[src/rtl/weight_arbiter.sv]
// Signed weight store for one neuron, shared round-robin between forward-pass reads
// and backward-pass saturating updates (w <= sat(w + delta)).
module weight_arbiter #(
  parameter  int W = 16,
  parameter  int N = 2,
  localparam int A = (N > 1) ? $clog2(N) : 1
) (
  input  logic           clk,
  input  logic           rst,
  input  logic           s_a_stb,
  input  logic [A-1:0]   s_a_dat,
  output logic           s_a_rdy,
  input  logic           m_d_rdy,
  output logic           m_d_stb,
  output logic [W-1:0]   m_d_dat,
  input  logic           s_u_stb,
  input  logic [A+W-1:0] s_u_dat,
  output logic           s_u_rdy
);

  typedef enum logic [1:0] {
    IDLE = 2'd0,
    READ = 2'd1,
    UPD  = 2'd2
  } state_t;

  localparam logic       PRIO_RD = 1'b0;
  localparam logic       PRIO_UP = 1'b1;
  localparam logic [A:0] N_LIM   = (A + 1)'(N);

  state_t         state_q, state_d;
  logic           prio_q, prio_d;
  logic [W-1:0]   rd_dat_q, rd_dat_d;
  logic [A-1:0]   upd_addr_q, upd_addr_d;
  logic [W:0]     sum_q, sum_d;
  logic [W-1:0]   weight_q [N];
  logic [W-1:0]   weight_d [N];

  logic           rd_grant, up_grant;
  logic [A-1:0]   u_addr;
  logic [W-1:0]   u_delta;
  logic           a_valid, u_valid, c_valid;
  logic [W-1:0]   rd_word, u_word;

  function automatic logic [W-1:0] sat(input logic [W:0] s);
    // The two top bits disagree only when the true sum left the W-bit range.
    if (s[W] != s[W-1]) begin
      return s[W] ? {1'b1, {(W-1){1'b0}}} : {1'b0, {(W-1){1'b1}}};
    end
    return s[W-1:0];
  endfunction

  assign u_addr  = s_u_dat[A+W-1:W];
  assign u_delta = s_u_dat[W-1:0];
  assign a_valid = {1'b0, s_a_dat} < N_LIM;
  assign u_valid = {1'b0, u_addr} < N_LIM;
  assign c_valid = {1'b0, upd_addr_q} < N_LIM;
  assign rd_word = a_valid ? weight_q[s_a_dat] : '0;
  assign u_word  = u_valid ? weight_q[u_addr] : '0;

  always_comb begin
    state_d    = state_q;
    prio_d     = prio_q;
    rd_dat_d   = rd_dat_q;
    upd_addr_d = upd_addr_q;
    sum_d      = sum_q;
    rd_grant   = 1'b0;
    up_grant   = 1'b0;
    for (int i = 0; i < N; i++) begin
      weight_d[i] = weight_q[i];
    end

    case (state_q)
      IDLE: begin
        rd_grant = s_a_stb & (~s_u_stb | (prio_q == PRIO_RD));
        up_grant = s_u_stb & (~s_a_stb | (prio_q == PRIO_UP));
        if (rd_grant) begin
          rd_dat_d = rd_word;
          state_d  = READ;
          prio_d   = PRIO_UP;
        end else if (up_grant) begin
          upd_addr_d = u_addr;
          sum_d      = {u_word[W-1], u_word} + {u_delta[W-1], u_delta};
          state_d    = UPD;
          prio_d     = PRIO_RD;
        end
      end
      READ: begin
        if (m_d_rdy) begin
          state_d = IDLE;
        end
      end
      UPD: begin
        // Out-of-range addresses still complete the handshake but never write.
        for (int i = 0; i < N; i++) begin
          if (c_valid && (upd_addr_q == A'(i))) begin
            weight_d[i] = sat(sum_q);
          end
        end
        state_d = IDLE;
      end
      default: begin
        state_d = IDLE;
      end
    endcase
  end

  always_ff @(posedge clk) begin
    if (rst) begin
      state_q    <= IDLE;
      prio_q     <= PRIO_RD;
      rd_dat_q   <= '0;
      upd_addr_q <= '0;
      sum_q      <= '0;
      for (int i = 0; i < N; i++) begin
        weight_q[i] <= '0;
      end
    end else begin
      state_q    <= state_d;
      prio_q     <= prio_d;
      rd_dat_q   <= rd_dat_d;
      upd_addr_q <= upd_addr_d;
      sum_q      <= sum_d;
      for (int i = 0; i < N; i++) begin
        weight_q[i] <= weight_d[i];
      end
    end
  end

  // rdy is masked during reset so a master never sees a transfer that reset discards.
  assign s_a_rdy = rd_grant & ~rst;
  assign s_u_rdy = up_grant & ~rst;
  assign m_d_stb = (state_q == READ);
  assign m_d_dat = rd_dat_q;

endmodule

[config.mk]
export PLATFORM = ihp-sg13g2
export DESIGN_NAME = weight_arbiter
export DESIGN_NICKNAME = d
export VERILOG_FILES = /design/src/rtl/weight_arbiter.sv
export SDC_FILE = /design/constraint.sdc
export NUM_CORES = 1
export LEC_CHECK = 0
export BUFFER_PORTS_ARGS = -buffer_cell sg13g2_buf_2
export CAP_MARGIN = 25
export CORE_UTILIZATION = 38
export CTS_BUF_LIST = sg13g2_buf_8 sg13g2_buf_16
export DETAILED_ROUTE_END_ITERATION = 12
export MAX_ROUTING_LAYER = Metal4
export PLACE_DENSITY = 0.63
export SLEW_MARGIN = 20
export SYNTH_ARGS = -nofsm -noshare
export SYNTH_HDL_FRONTEND = slang
export SYNTH_SLANG_ARGS = --single-unit
[constraint.sdc]
create_clock -name clk -period 1.9 [get_ports clk]
set_input_delay 0.19 -clock clk [delete_from_list [all_inputs] [get_ports clk]]
set_output_delay 0.19 -clock clk [all_outputs]
set_load 0.005 [all_outputs]
Yosys cells after proc, flatten, opt, wreduce, memory -nomap -nowiden:

Memory sizes are Yosys's and may differ from the RTL's. A register that Yosys moved wholly into a read port is not among the register bits.
Cells that the tools add are included.

* register bits after elaboration: 21
* bits in latches: 0
* RAM bits: 32
* bits in read-only memories: 0
* bits of input ports: 23
* logic and storage cells: 61
* memories kept: 1

* add/subtract/negate cells: 1
* $mul: 0
* div/mod/pow operators: 0
* magnitude comparators: 0
* equal/unequal tests: 9
* shift operators: 0
* multiplexer cells: 25
* bitwise operators: 13
* reduce and logical (&&, ||, !) cells: 8

Memory list
* weight_q: words 2, width 16, read ports 2, clocked after Yosys merged registers in 1, wr ports 2, line 36 `logic [W-1:0] weight_q [N];`

Operators with widths (number)
* 16-bit 2-to-1 mux: 8
* 32-bit 2-to-1 mux: 1
* 16-bit by 16-bit adder with 17-bit output: 1
* 1-bit 2-to-1 mux: 12
* 3-bit AND reduction: 3
* 2-bit 2-to-1 mux: 3
* 2-bit != test, second input constant: 3
* 2-bit AND reduction: 3
* 1-bit inverter: 5
* 1-bit bitwise AND: 4
* 1-bit OR: 4
* 2-bit one-hot mux with 2 select lines: 1
* 3-bit != test, second input constant: 1
* 2-bit by 1-bit == test with 1-bit output, second input constant: 1
* 2-bit == test, second input constant: 1
* 2-bit logical NOT: 1
* 1-bit != test, second input constant: 2
* 2-bit nonzero test: 1
* 1-bit != test: 1

Longest topological paths before layout:

Gate-level depths: netlist of run 1.

* depth after elaboration: 8
* gate-level depth with buffers: 13
* mapped depth without buffers: 11

Least setup slack after synthesis of run 1:

No wires, ideal clock.

* kind: input to register
* start point: in s_u_dat[16]
* end point: reg sum_q[14]
* library setup time: 127 ps
* arrival: 1527 ps
* required time: 1773 ps
* slack: 246 ps
* stages on the path: 13
* cell sequence: buf_16 mux2_2 buf_4 nor2_1 nor2_1 a221oi_1 o21ai_1 o21ai_1 and4_1 and2_2 o21ai_1 xnor2_1 o21ai_1

* word-level cells in the longest chain between the ends: 2

Ends and longest elaborated chain
* from (decl): line 17 `input logic [A+W-1:0] s_u_dat,`
* memory 2 x 16 bit
* 16-bit by 16-bit adder with 17-bit output: line 83 `sum_d = {u_word[W-1], u_word} + {u_delta[W-1], u_delta};`
* to (signal assigned): line 123 `sum_q <= sum_d;`
* to (decl): line 35 `logic [W:0] sum_q, sum_d;`

No other way between the ends.
A chain may end at the register's enable or synchronous reset.

==> impl_metrics.tcl, run 1 <==
set metrics [dict create \
    status "finished with violations" \
    violations "max-fanout violations" \
    dp.cells 586 \
    syn2layout_area_growth_pct 23.6 \
    finalCritPeriodShare_pct 92.2 \
    tap_cells 0 \
    grtUsagemetal3_pct 10.4 \
    grt.busiest_layer "Metal2" \
    critPathKind "flop to flop" \
    dpl.hpwl_um 10600 \
    grt_pass1_vias 3444 \
    worstSetupEndpointType "flop" \
    drive_above_1_share_pct 13.7 \
    crit_path_max_fanout 5 \
    grt_pass1_wl_um 21600 \
    die_x_um 175 \
    synthFlopType "dfrbpq_1" \
    fin_ws_ns 0.148 \
    fmax_mhz 571 \
    drt-wirelength-per-cell_um 21.9 \
    grt_start_max_net_pins 17 \
    ys_seq_area_share_pct 45.1 \
    final_area_um2 9260 \
    synth.avg_cell_area_um2 16.0 \
    fin_nets 636 \
    arrival_ns 1.92 \
    maxCapViolations 0 \
    root_buffer "buf_8" \
    clk_pin_slew_ns 0.03 \
    ioPinCount 42 \
    synth_area_leaders "dfrbpq_1, mux2_1, a21oi_1, nor2_1, xnor2_1" \
    worst_pin_slew_ns 0.364 \
    drc 0 \
    port_buffers 41 \
    place_area_um2 8370 \
    die_height_um 175 \
    totalPowerFinal_mw 4.10 \
    place.gp.congestion 0.607 \
    grtUsagemetal2_pct 14.8 \
    yosys.area.top_type_share_pct 45.1 \
    regArea_um2 3390 \
    fill_cells 1138 \
    ant_nets 0 \
    grtUsagemetal4_pct 0.0147 \
    hold_viol_final 0 \
    grtUsageTotal_pct 8.60 \
    numCtsBuffers 17 \
    skew_ns 0.00679 \
    n_antenna_cell 0 \
    yosys_warnings 1 \
    critical_path.startpoint_type "flop" \
    yosysTopAreaCell "dfrbpq_1" \
    p_leak_nw 655 \
    multiInputGateArea_um2 3660 \
    cts_max_level 4 \
    drv_fanout 1 \
    relSlewSlack_pct 85.5 \
    first_pass_iters 4 \
    coreArea_um2 19000 \
    vdd_drop_max_mv 5.44 \
    slew_viol_final 0 \
    fin_cells 622 \
    drtIter0Drc 140 \
    finalCriticalPeriod_ns 1.75 \
    dieArea_um2 30800 \
    globalRouteOverflowTotal 0 \
    cts_buffer_depth 2 \
    cts_tree "done" \
    finalSetupTns_ns 0 \
    viasPerCell 5.32 \
    clk_latency_ns 0.29 \
    grt_setup_unrepaired "true" \
    worstHoldPathType "input port to flop" \
    syn_area_um2 7490 \
    initial_core_util_pct 39.4 \
    antenna_found_initial 0 \
    route.final.wire_length_um 13700 \
    cp_data_required_time_ns 2.07 \
    setup_viol 0 \
    ys_seq_elements 69 \
    pre_cts_slack_ns -0.0404 \
    synth.distinct_cells 33 \
    num_rows 36 \
    syn_inst 467 \
    vias 3310 \
    powerDensity_nw_per_um2 443 \
    clock-sinks 69 \
]
per-stage QoR:
stage / utilization, % / hold slack, ns
5_1_grt: 48.7 / 0.113
4_1_cts: 48.3 / 0.0920
2_1_floorplan: - / 0.259
3_3_place_gp: 44.1 / 0.276
3_5_place_dp: 44.1 / 0.289
6_report: 48.7 / 0.104
sequential cells by signal (all words and copies together) (netlist names):
| signal | count |
|---|---|
| upd_addr_q | 1 |
| state_q | 2 |
| weight_q | 32 |
| sum_q | 17 |
| prio_q | 1 |
| m_d_dat | 16 |
logic make-up (layout without fill, tap and decap cells):
family | after synthesis | after routing | share of synthesized area, %
other cells | 1 | 69 | 0.0969
buf+inv | 50 | 137 | 5.89
flops | 69 | 69 | 45.1
simple gates | 173 | 173 | 19.5
mux | 48 | 48 | 11.8
xor+xnor | 21 | 21 | 4.07
compound gates | 105 | 105 | 13.5
worst max-delay path, stage by stage (launching register included):
cell      delay, ns
dfrbpq_1       0.18
mux2_2         0.14
nand2_1        0.06
o21ai_1        0.10
a221oi_1       0.20
o21ai_1        0.19
o21ai_1        0.13
and4_1         0.20
and2_2         0.12
buf_2          0.08
xnor2_1        0.06
mux2_1         0.12
nor2_1         0.05
what timing repair did:
| item | CTS | global route |
|---|---|---|
| gates resized for setup | 0 | 5 |
| hold buffers | 0 | 0 |
| setup endpoints to repair | 0 | 3 |
| setup buffers | 0 | 8 |
cell type report:
class                           instances  area share [%]
Multi-Input combinational cell        347            39.6
Clock inverter                         11           0.647
Clock buffer                           17            8.09
Tie cell                               69            5.41
Sequential cell                        69            36.6
Timing Repair Buffer                   89            8.53
Inverter                               20            1.18
path summary, 6_finish.rpt:
kind                                     start  cells past startpoint  slack [ns]          to
worst max register to register  weight_q[1][4]                     12        0.15   sum_q[13]
worst max-delay path            weight_q[1][4]                     12        0.15   sum_q[13]
worst min register to register      state_q[1]                      1        0.29  state_q[0]
worst min-delay path                   m_d_rdy                      3        0.10  state_q[0]
report_power, final:
group / internal [mW] / total [mW] / switching (mW)
registers: 2.02 / 2.03 / 0.0145
clock network: 1.27 / 1.81 / 0.534
logic: 0.115 / 0.263 / 0.149
total: 3.41 / 4.10 / 0.697
cell usage after synthesis (3+ instances only):
| library cell | count |
|---|---|
| nor3_1 | 5 |
| nor2b_1 | 23 |
| nand3_1 | 9 |
| nand2b_1 | 8 |
| inv_1 | 20 |
| or2_1 | 9 |
| a21oi_1 | 70 |
| nor2_1 | 68 |
| xnor2_1 | 18 |
| o21ai_1 | 18 |
| a22oi_1 | 5 |
| xor2_1 | 3 |
| buf_4 | 3 |
| nor2_2 | 3 |
| dfrbpq_1 | 69 |
| and3_1 | 5 |
| and2_1 | 8 |
| nand3b_1 | 5 |
| mux2_2 | 7 |
| a21o_1 | 8 |
| mux2_1 | 41 |
| a221oi_1 | 3 |
| nand2_1 | 25 |
| buf_1 | 24 |
layout by cell type (no fill, tap or decap):
cell type / instances
a21o_1: 8
a21oi_1: 70
a21oi_2: 1
a221oi_1: 3
a22oi_1: 5
and2_1: 8
and2_2: 1
and3_1: 5
and4_1: 1
buf_1: 38
buf_16: 16
buf_2: 45
buf_4: 4
buf_8: 3
dfrbpq_1: 65
dfrbpq_2: 4
inv_1: 31
mux2_1: 41
mux2_2: 7
nand2_1: 25
nand2b_1: 8
nand2b_2: 1
nand3_1: 9
nand3b_1: 5
nand4_1: 1
nor2_1: 68
nor2_2: 3
nor2b_1: 23
nor3_1: 5
o21ai_1: 18
or2_1: 9
or3_1: 1
tiehi: 69
xnor2_1: 18
xor2_1: 3
routing by layer:
layer	wire, µm	up-vias	part of all wire, %
Metal1	-	1859	-
Metal2	7280	1411	53
Metal3	6240	40	46
Metal4	135	0	0.99
Metal5	0	-	0
Power figures use the tool's default switching activity.
==> inputs of run 2 (changes only) <==
--- a/config.mk
+++ b/config.mk
@@ -11,7 +11,6 @@
 export CTS_BUF_LIST = sg13g2_buf_8 sg13g2_buf_16
 export DETAILED_ROUTE_END_ITERATION = 12
 export MAX_ROUTING_LAYER = Metal4
-export PLACE_DENSITY = 0.63
 export SLEW_MARGIN = 20
 export SYNTH_ARGS = -nofsm -noshare
 export SYNTH_HDL_FRONTEND = slang
==> constraint.sdc (replaced) <==
create_clock -name clk -period 2.19 [get_ports clk]
set_input_delay 0.219 -clock clk [delete_from_list [all_inputs] [get_ports clk]]
set_output_delay 0.219 -clock clk [all_outputs]
set_load 0.005 [all_outputs]
==> run 2 against run 1 <==
Against the previous run:
- the flow still finishes with violations (max-fanout violations)
- clock power decreased by 14%
- routed wire length increased by 3.3%
- flip-flop and latch count unchanged
- critical path depth decreased by 1
- hold slack improved by 0.031 ns
- worst setup slack improved by 0.21 ns
- global-route usage increased by 0.55 points
- critical endpoint is now sum_q[15]
- largest cell class unchanged
- via count increased by 2.4%
- register-to-register slack improved by 0.21 ns
- critical path type unchanged
- non-clock buffer count decreased by 18
==> impl_metrics.tcl, run 2 (synthesized netlist as in run 1, its figures left out) <==
set metrics [dict create \
    clock-sinks 69 \
    tap_cells 0 \
    finalCriticalPeriod_ns 1.83 \
    dieArea_um2 30800 \
    min_path_cells 3 \
    cts_tree "done" \
    fin_nets 618 \
    postCtsHoldBufs 0 \
    ant_nets 0 \
    reg2reg_depth 11 \
    cts_resized 0 \
    worstReg2RegStart "weight_q[0][5]" \
    p_leak_nw 663 \
    grt_setup_unrepaired "false" \
    worstHoldPathType "input port to flop" \
    hold_viol_final 0 \
    cts_buffer_depth 2 \
    syn2layout_area_growth_pct 20.9 \
    mostFrequentLayoutCell "a21oi_1" \
    root_buffer "buf_8" \
    worstSetupEndpointType "flop" \
    place.gp.congestion 0.584 \
    finalSetupTns_ns 0 \
    grt_pass1_wl_um 23000 \
    slew_viol_final 0 \
    grt_start_max_net_pins 17 \
    drtIter0Drc 116 \
    status "finished with violations" \
    r2r_slack_ns 0.36 \
    route.final.wire_length_um 14100 \
    ioPinCount 42 \
    die_height_um 175 \
    skew_ns 0.0142 \
    worst_pin_slew_ns 0.288 \
    finalCritPeriodShare_pct 83.7 \
    critPathKind "flop to flop" \
    drv_fanout 1 \
    critical_path.startpoint_type "flop" \
    violations "max-fanout violations" \
    antenna_found_initial 0 \
    totalPowerFinal_mw 3.54 \
    powerDensity_nw_per_um2 391 \
    drt-wirelength-per-cell_um 23.4 \
    largest_reg_flops 32 \
    crit_path_max_fanout 5 \
    r2r-end "sum_q[15]" \
    cts_max_level 4 \
    setup_viol 0 \
    grt_pass1_vias 3529 \
    n_antenna_cell 0 \
    hold_path_end "state_q[0]" \
    vdd_drop_max_mv 13.1 \
    clk_latency_ns 0.30 \
    min_from "m_d_rdy" \
    vias 3388 \
    relSlewSlack_pct 88.5 \
    coreArea_um2 19000 \
    drc 0 \
    fmax_mhz 546 \
    cts_setup_buffers 0 \
    viasPerCell 5.61 \
    globalRouteOverflowTotal 0 \
    die_x_um 175 \
    port_buffers 41 \
    drive_above_1_share_pct 12.1 \
    final_cell_mix "a21oi_1, dfrbpq_1, tiehi" \
    grtUsageTotal_pct 9.15 \
    first_pass_iters 4 \
    arrival_ns 1.99 \
    clk_pin_slew_ns 0.03 \
    cp_data_required_time_ns 2.34 \
    maxCapViolations 0 \
    regMostFlops "weight_q" \
    numCtsBuffers 17 \
    initial_core_util_pct 39.4 \
    num_rows 36 \
    dpl.hpwl_um 11000 \
]
## run 2: worst max-delay path by stage
stage | startpoint | end | slack [ns] | cells past startpoint
6_report | weight_q[0][5] | sum_q[15] | 0.36 | 11
5_1_grt | weight_q[0][5] | sum_q[15] | 0.21 | 11
4_1_cts | weight_q[0][5] | sum_q[15] | 0.38 | 11
3_5_place_dp | s_u_dat[16] | sum_q[15] | 0.13 | 14
3_3_place_gp | s_u_dat[16] | sum_q[14] | 0.22 | 12
2_1_floorplan | s_u_dat[16] | sum_q[14] | 0.51 | 13
## run 2: cell type report
cell class                      count  area (µm²)
Timing Repair Buffer               71         593
Multi-Input combinational cell    347        3660
Clock buffer                       17         749
Sequential cell                    69        3380
Clock inverter                     11        59.9
Tie cell                           69         501
Inverter                           20         109
Fill cell                        1146        9950
## run 2: worst max-delay path, stage by stage (launching register included)
cell and delay (ns):
dfrbpq_1 0.19, mux2_1 0.15, nor2_2 0.08, o21ai_1 0.12, a221oi_1 0.25, o21ai_1 0.20, o21ai_1 0.13, and4_1 0.20
a22oi_1 0.09, nor2_2 0.12, nand3b_1 0.10, nand3_1 0.09
## run 2: metrics by stage
stage	cells	utilization, %	worst slack, ns	hold slack [ns]	area (µm²)
finish	604	47.6	0.357	0.135	9050
global route	604	47.6	0.210	0.140	9050
CTS	604	47.6	0.381	0.121	9050
detailed placement	576	43.4	0.130	0.279	8240
global placement	576	43.4	0.220	0.278	8240
floorplan	535	-	0.507	0.259	7980
## run 2: routing by layer
layer	track usage (%)	wire length, µm	up-vias
Metal1	-	-	1818
Metal5	-	0	-
Metal3	10.2	6120	64
Metal2	16.9	7560	1506
Metal4	0.0588	427	0
## run 2: where the power goes
| group | switching, mW | total, mW | internal, mW |
|---|---|---|---|
| Combinational | 0.129 | 0.219 | 0.0903 |
| Sequential | 0.0127 | 1.76 | 1.75 |
| Clock | 0.452 | 1.56 | 1.11 |
| Total | 0.594 | 3.54 | 2.95 |
==> inputs of run 3 (changes only) <==
==> constraint.sdc (replaced) <==
create_clock -name clk -period 1.81 [get_ports clk]
set_input_delay 0.181 -clock clk [delete_from_list [all_inputs] [get_ports clk]]
set_output_delay 0.181 -clock clk [all_outputs]
set_load 0.005 [all_outputs]
==> run 3 against run 2 <==
Against the previous run:
- maximum frequency up 6.7%
- routed wire length up 1.5%
- final cell count grew 4.6%
- core utilization grew 1.1 points
- largest cell class unchanged
- sequential share of layout area fell by 0.77 points
- the run still ends with max-fanout violations unresolved
==> impl_metrics.tcl, run 3 (synthesized netlist as in run 1, its figures left out) <==
set metrics [dict create \
    status "finished with violations" \
    violations "max-fanout violations" \
    vdd_drop_max_mv 5.22 \
    maxCapViolations 0 \
    grt_pass1_wl_um 23100 \
    fin_nets 646 \
    worstReg2RegStart "weight_q[0][5]" \
    regMostFlops "weight_q" \
    r2r_slack_ns 0.09 \
    first_pass_iters 4 \
    n_antenna_cell 0 \
    arrival_ns 1.88 \
    largest_reg_flops 32 \
    die_height_um 175 \
    grt_pass1_vias 3567 \
    wl_metal2_um 7770 \
    grtUsageTotal_pct 9.23 \
    skew_ns 0.00862 \
    slew_viol_final 0 \
    coreArea_um2 19000 \
    cts_buffer_depth 2 \
    setup_viol 0 \
    worstSetupStartpoint "weight_q[0][5]" \
    dpl.hpwl_um 11100 \
    numCtsBuffers 17 \
    drv_fanout 1 \
    cts_tree "done" \
    p_leak_nw 651 \
    num_rows 36 \
    cp_data_required_time_ns 1.97 \
    finalCriticalPeriod_ns 1.72 \
    mostFrequentLayoutCell "a21oi_1" \
    ant_nets 0 \
    top_layer_used "Metal4" \
    clock-sinks 69 \
    cpMostUsedCell "o21ai_1" \
    hold_ws_ns 0.0938 \
    min_from "m_d_rdy" \
    min_path_cells 3 \
    dieArea_um2 30800 \
    finalCritPeriodShare_pct 94.9 \
    drt-wirelength-per-cell_um 22.7 \
    port_buffers 41 \
    hold_path_end "state_q[0]" \
    place.gp.congestion 0.584 \
    dp.cells 597 \
    root_buffer "buf_8" \
    powerDensity_nw_per_um2 464 \
    initial_core_util_pct 39.4 \
    worstSetupEndpointType "flop" \
    relSlewSlack_pct 86.3 \
    clk_pin_slew_ns 0.03 \
    r2r-end "sum_q[14]" \
    fin_ws_ns 0.0926 \
    hold_viol_final 0 \
    reg2reg_depth 11 \
    crit_path_max_fanout 5 \
    final_area_um2 9270 \
    critical_path.cell_chain "mux2_1 > nor2_2 > o21ai_1 > a221oi_1 > o21ai_1 > o21ai_1 > and4_1 > and2_2 > o21ai_1 > xnor2_1 > o21ai_1" \
    cp_slowest_cell "a221oi_1" \
    worstHoldPathType "input port to flop" \
    fmax_mhz 582 \
    routed-wl-metal3_um 6180 \
    finalSetupTns_ns 0 \
    postCtsHoldBufs 0 \
    die_x_um 175 \
    drc 0 \
    ioPinCount 42 \
    worst_pin_slew_ns 0.345 \
    final_cell_mix "a21oi_1, tiehi, nor2_1" \
    antenna_found_initial 0 \
    critPathKind "flop to flop" \
    fin_cells 632 \
    pre_cts_slack_ns -0.124 \
    grt_start_max_net_pins 17 \
    crit_path_max_incr_delay_ns 0.20 \
    route.final.wire_length_um 14300 \
    clk_latency_ns 0.29 \
    multiInputGateArea_um2 3670 \
    grt_setup_unrepaired "true" \
    regArea_um2 3390 \
    critical_path.startpoint_type "flop" \
    fill_cells 1151 \
    cts_max_level 4 \
    totalPowerFinal_mw 4.30 \
    drive_above_1_share_pct 12.5 \
    viasPerCell 5.44 \
    drtIter0Drc 141 \
    metal4WireLength_um 370 \
    place_area_um2 8400 \
    tap_cells 0 \
    vias 3435 \
    syn2layout_area_growth_pct 23.8 \
    globalRouteOverflowTotal 0 \
    utilization_pct 48.8 \
]
[run 3: changes by cell type in the layout (fill, tap and decap cells not counted), sizes merged]
cell | before | now
buf | 88 | 116
[run 3: final cells by class]
| type | count | area share (%) |
|---|---|---|
| Timing Repair Buffer | 99 | 8.59 |
| Clock buffer | 17 | 8.08 |
| Inverter | 20 | 1.17 |
| Sequential cell | 69 | 36.6 |
| Tie cell | 69 | 5.40 |
| Multi-Input combinational cell | 347 | 39.5 |
| Clock inverter | 11 | 0.646 |
[run 3: worst max path at each step]
stage / cells after the start / end
after floorplan: 13 / sum_q[14]
after global placement: 13 / sum_q[8]
after detailed placement: 13 / sum_q[8]
after CTS: 11 / sum_q[14]
after global routing: 11 / sum_q[14]
final: 11 / sum_q[14]
[run 3: power breakdown]
group / switching, mW / internal, mW
combinational: 0.158 / 0.113
sequential: 0.0156 / 2.12
clock: 0.561 / 1.34
[run 3: critical path: cells and delay by family, from the launching register on]
kind,cells,cell delay (ns)
AO/OA/AOI/OAI,6,0.76
flip-flops,1,0.19
multiplexers,1,0.14
XOR/XNOR,1,0.11
AND/OR/NAND/NOR,3,0.39
[run 3: timing repair]
action                                  4_1_cts  5_1_grt
hold endpoints to repair                      0        0
setup buffers                                 0        7
resized for setup                             0        6
endpoints found under the setup margin        0        6
[run 3: per-layer routing]
layer,GRT usage [%],vias to the layer above
Metal3,10.5,67
Metal5,-,-
Metal2,16.8,1489
Metal1,-,1879
Metal4,0,0
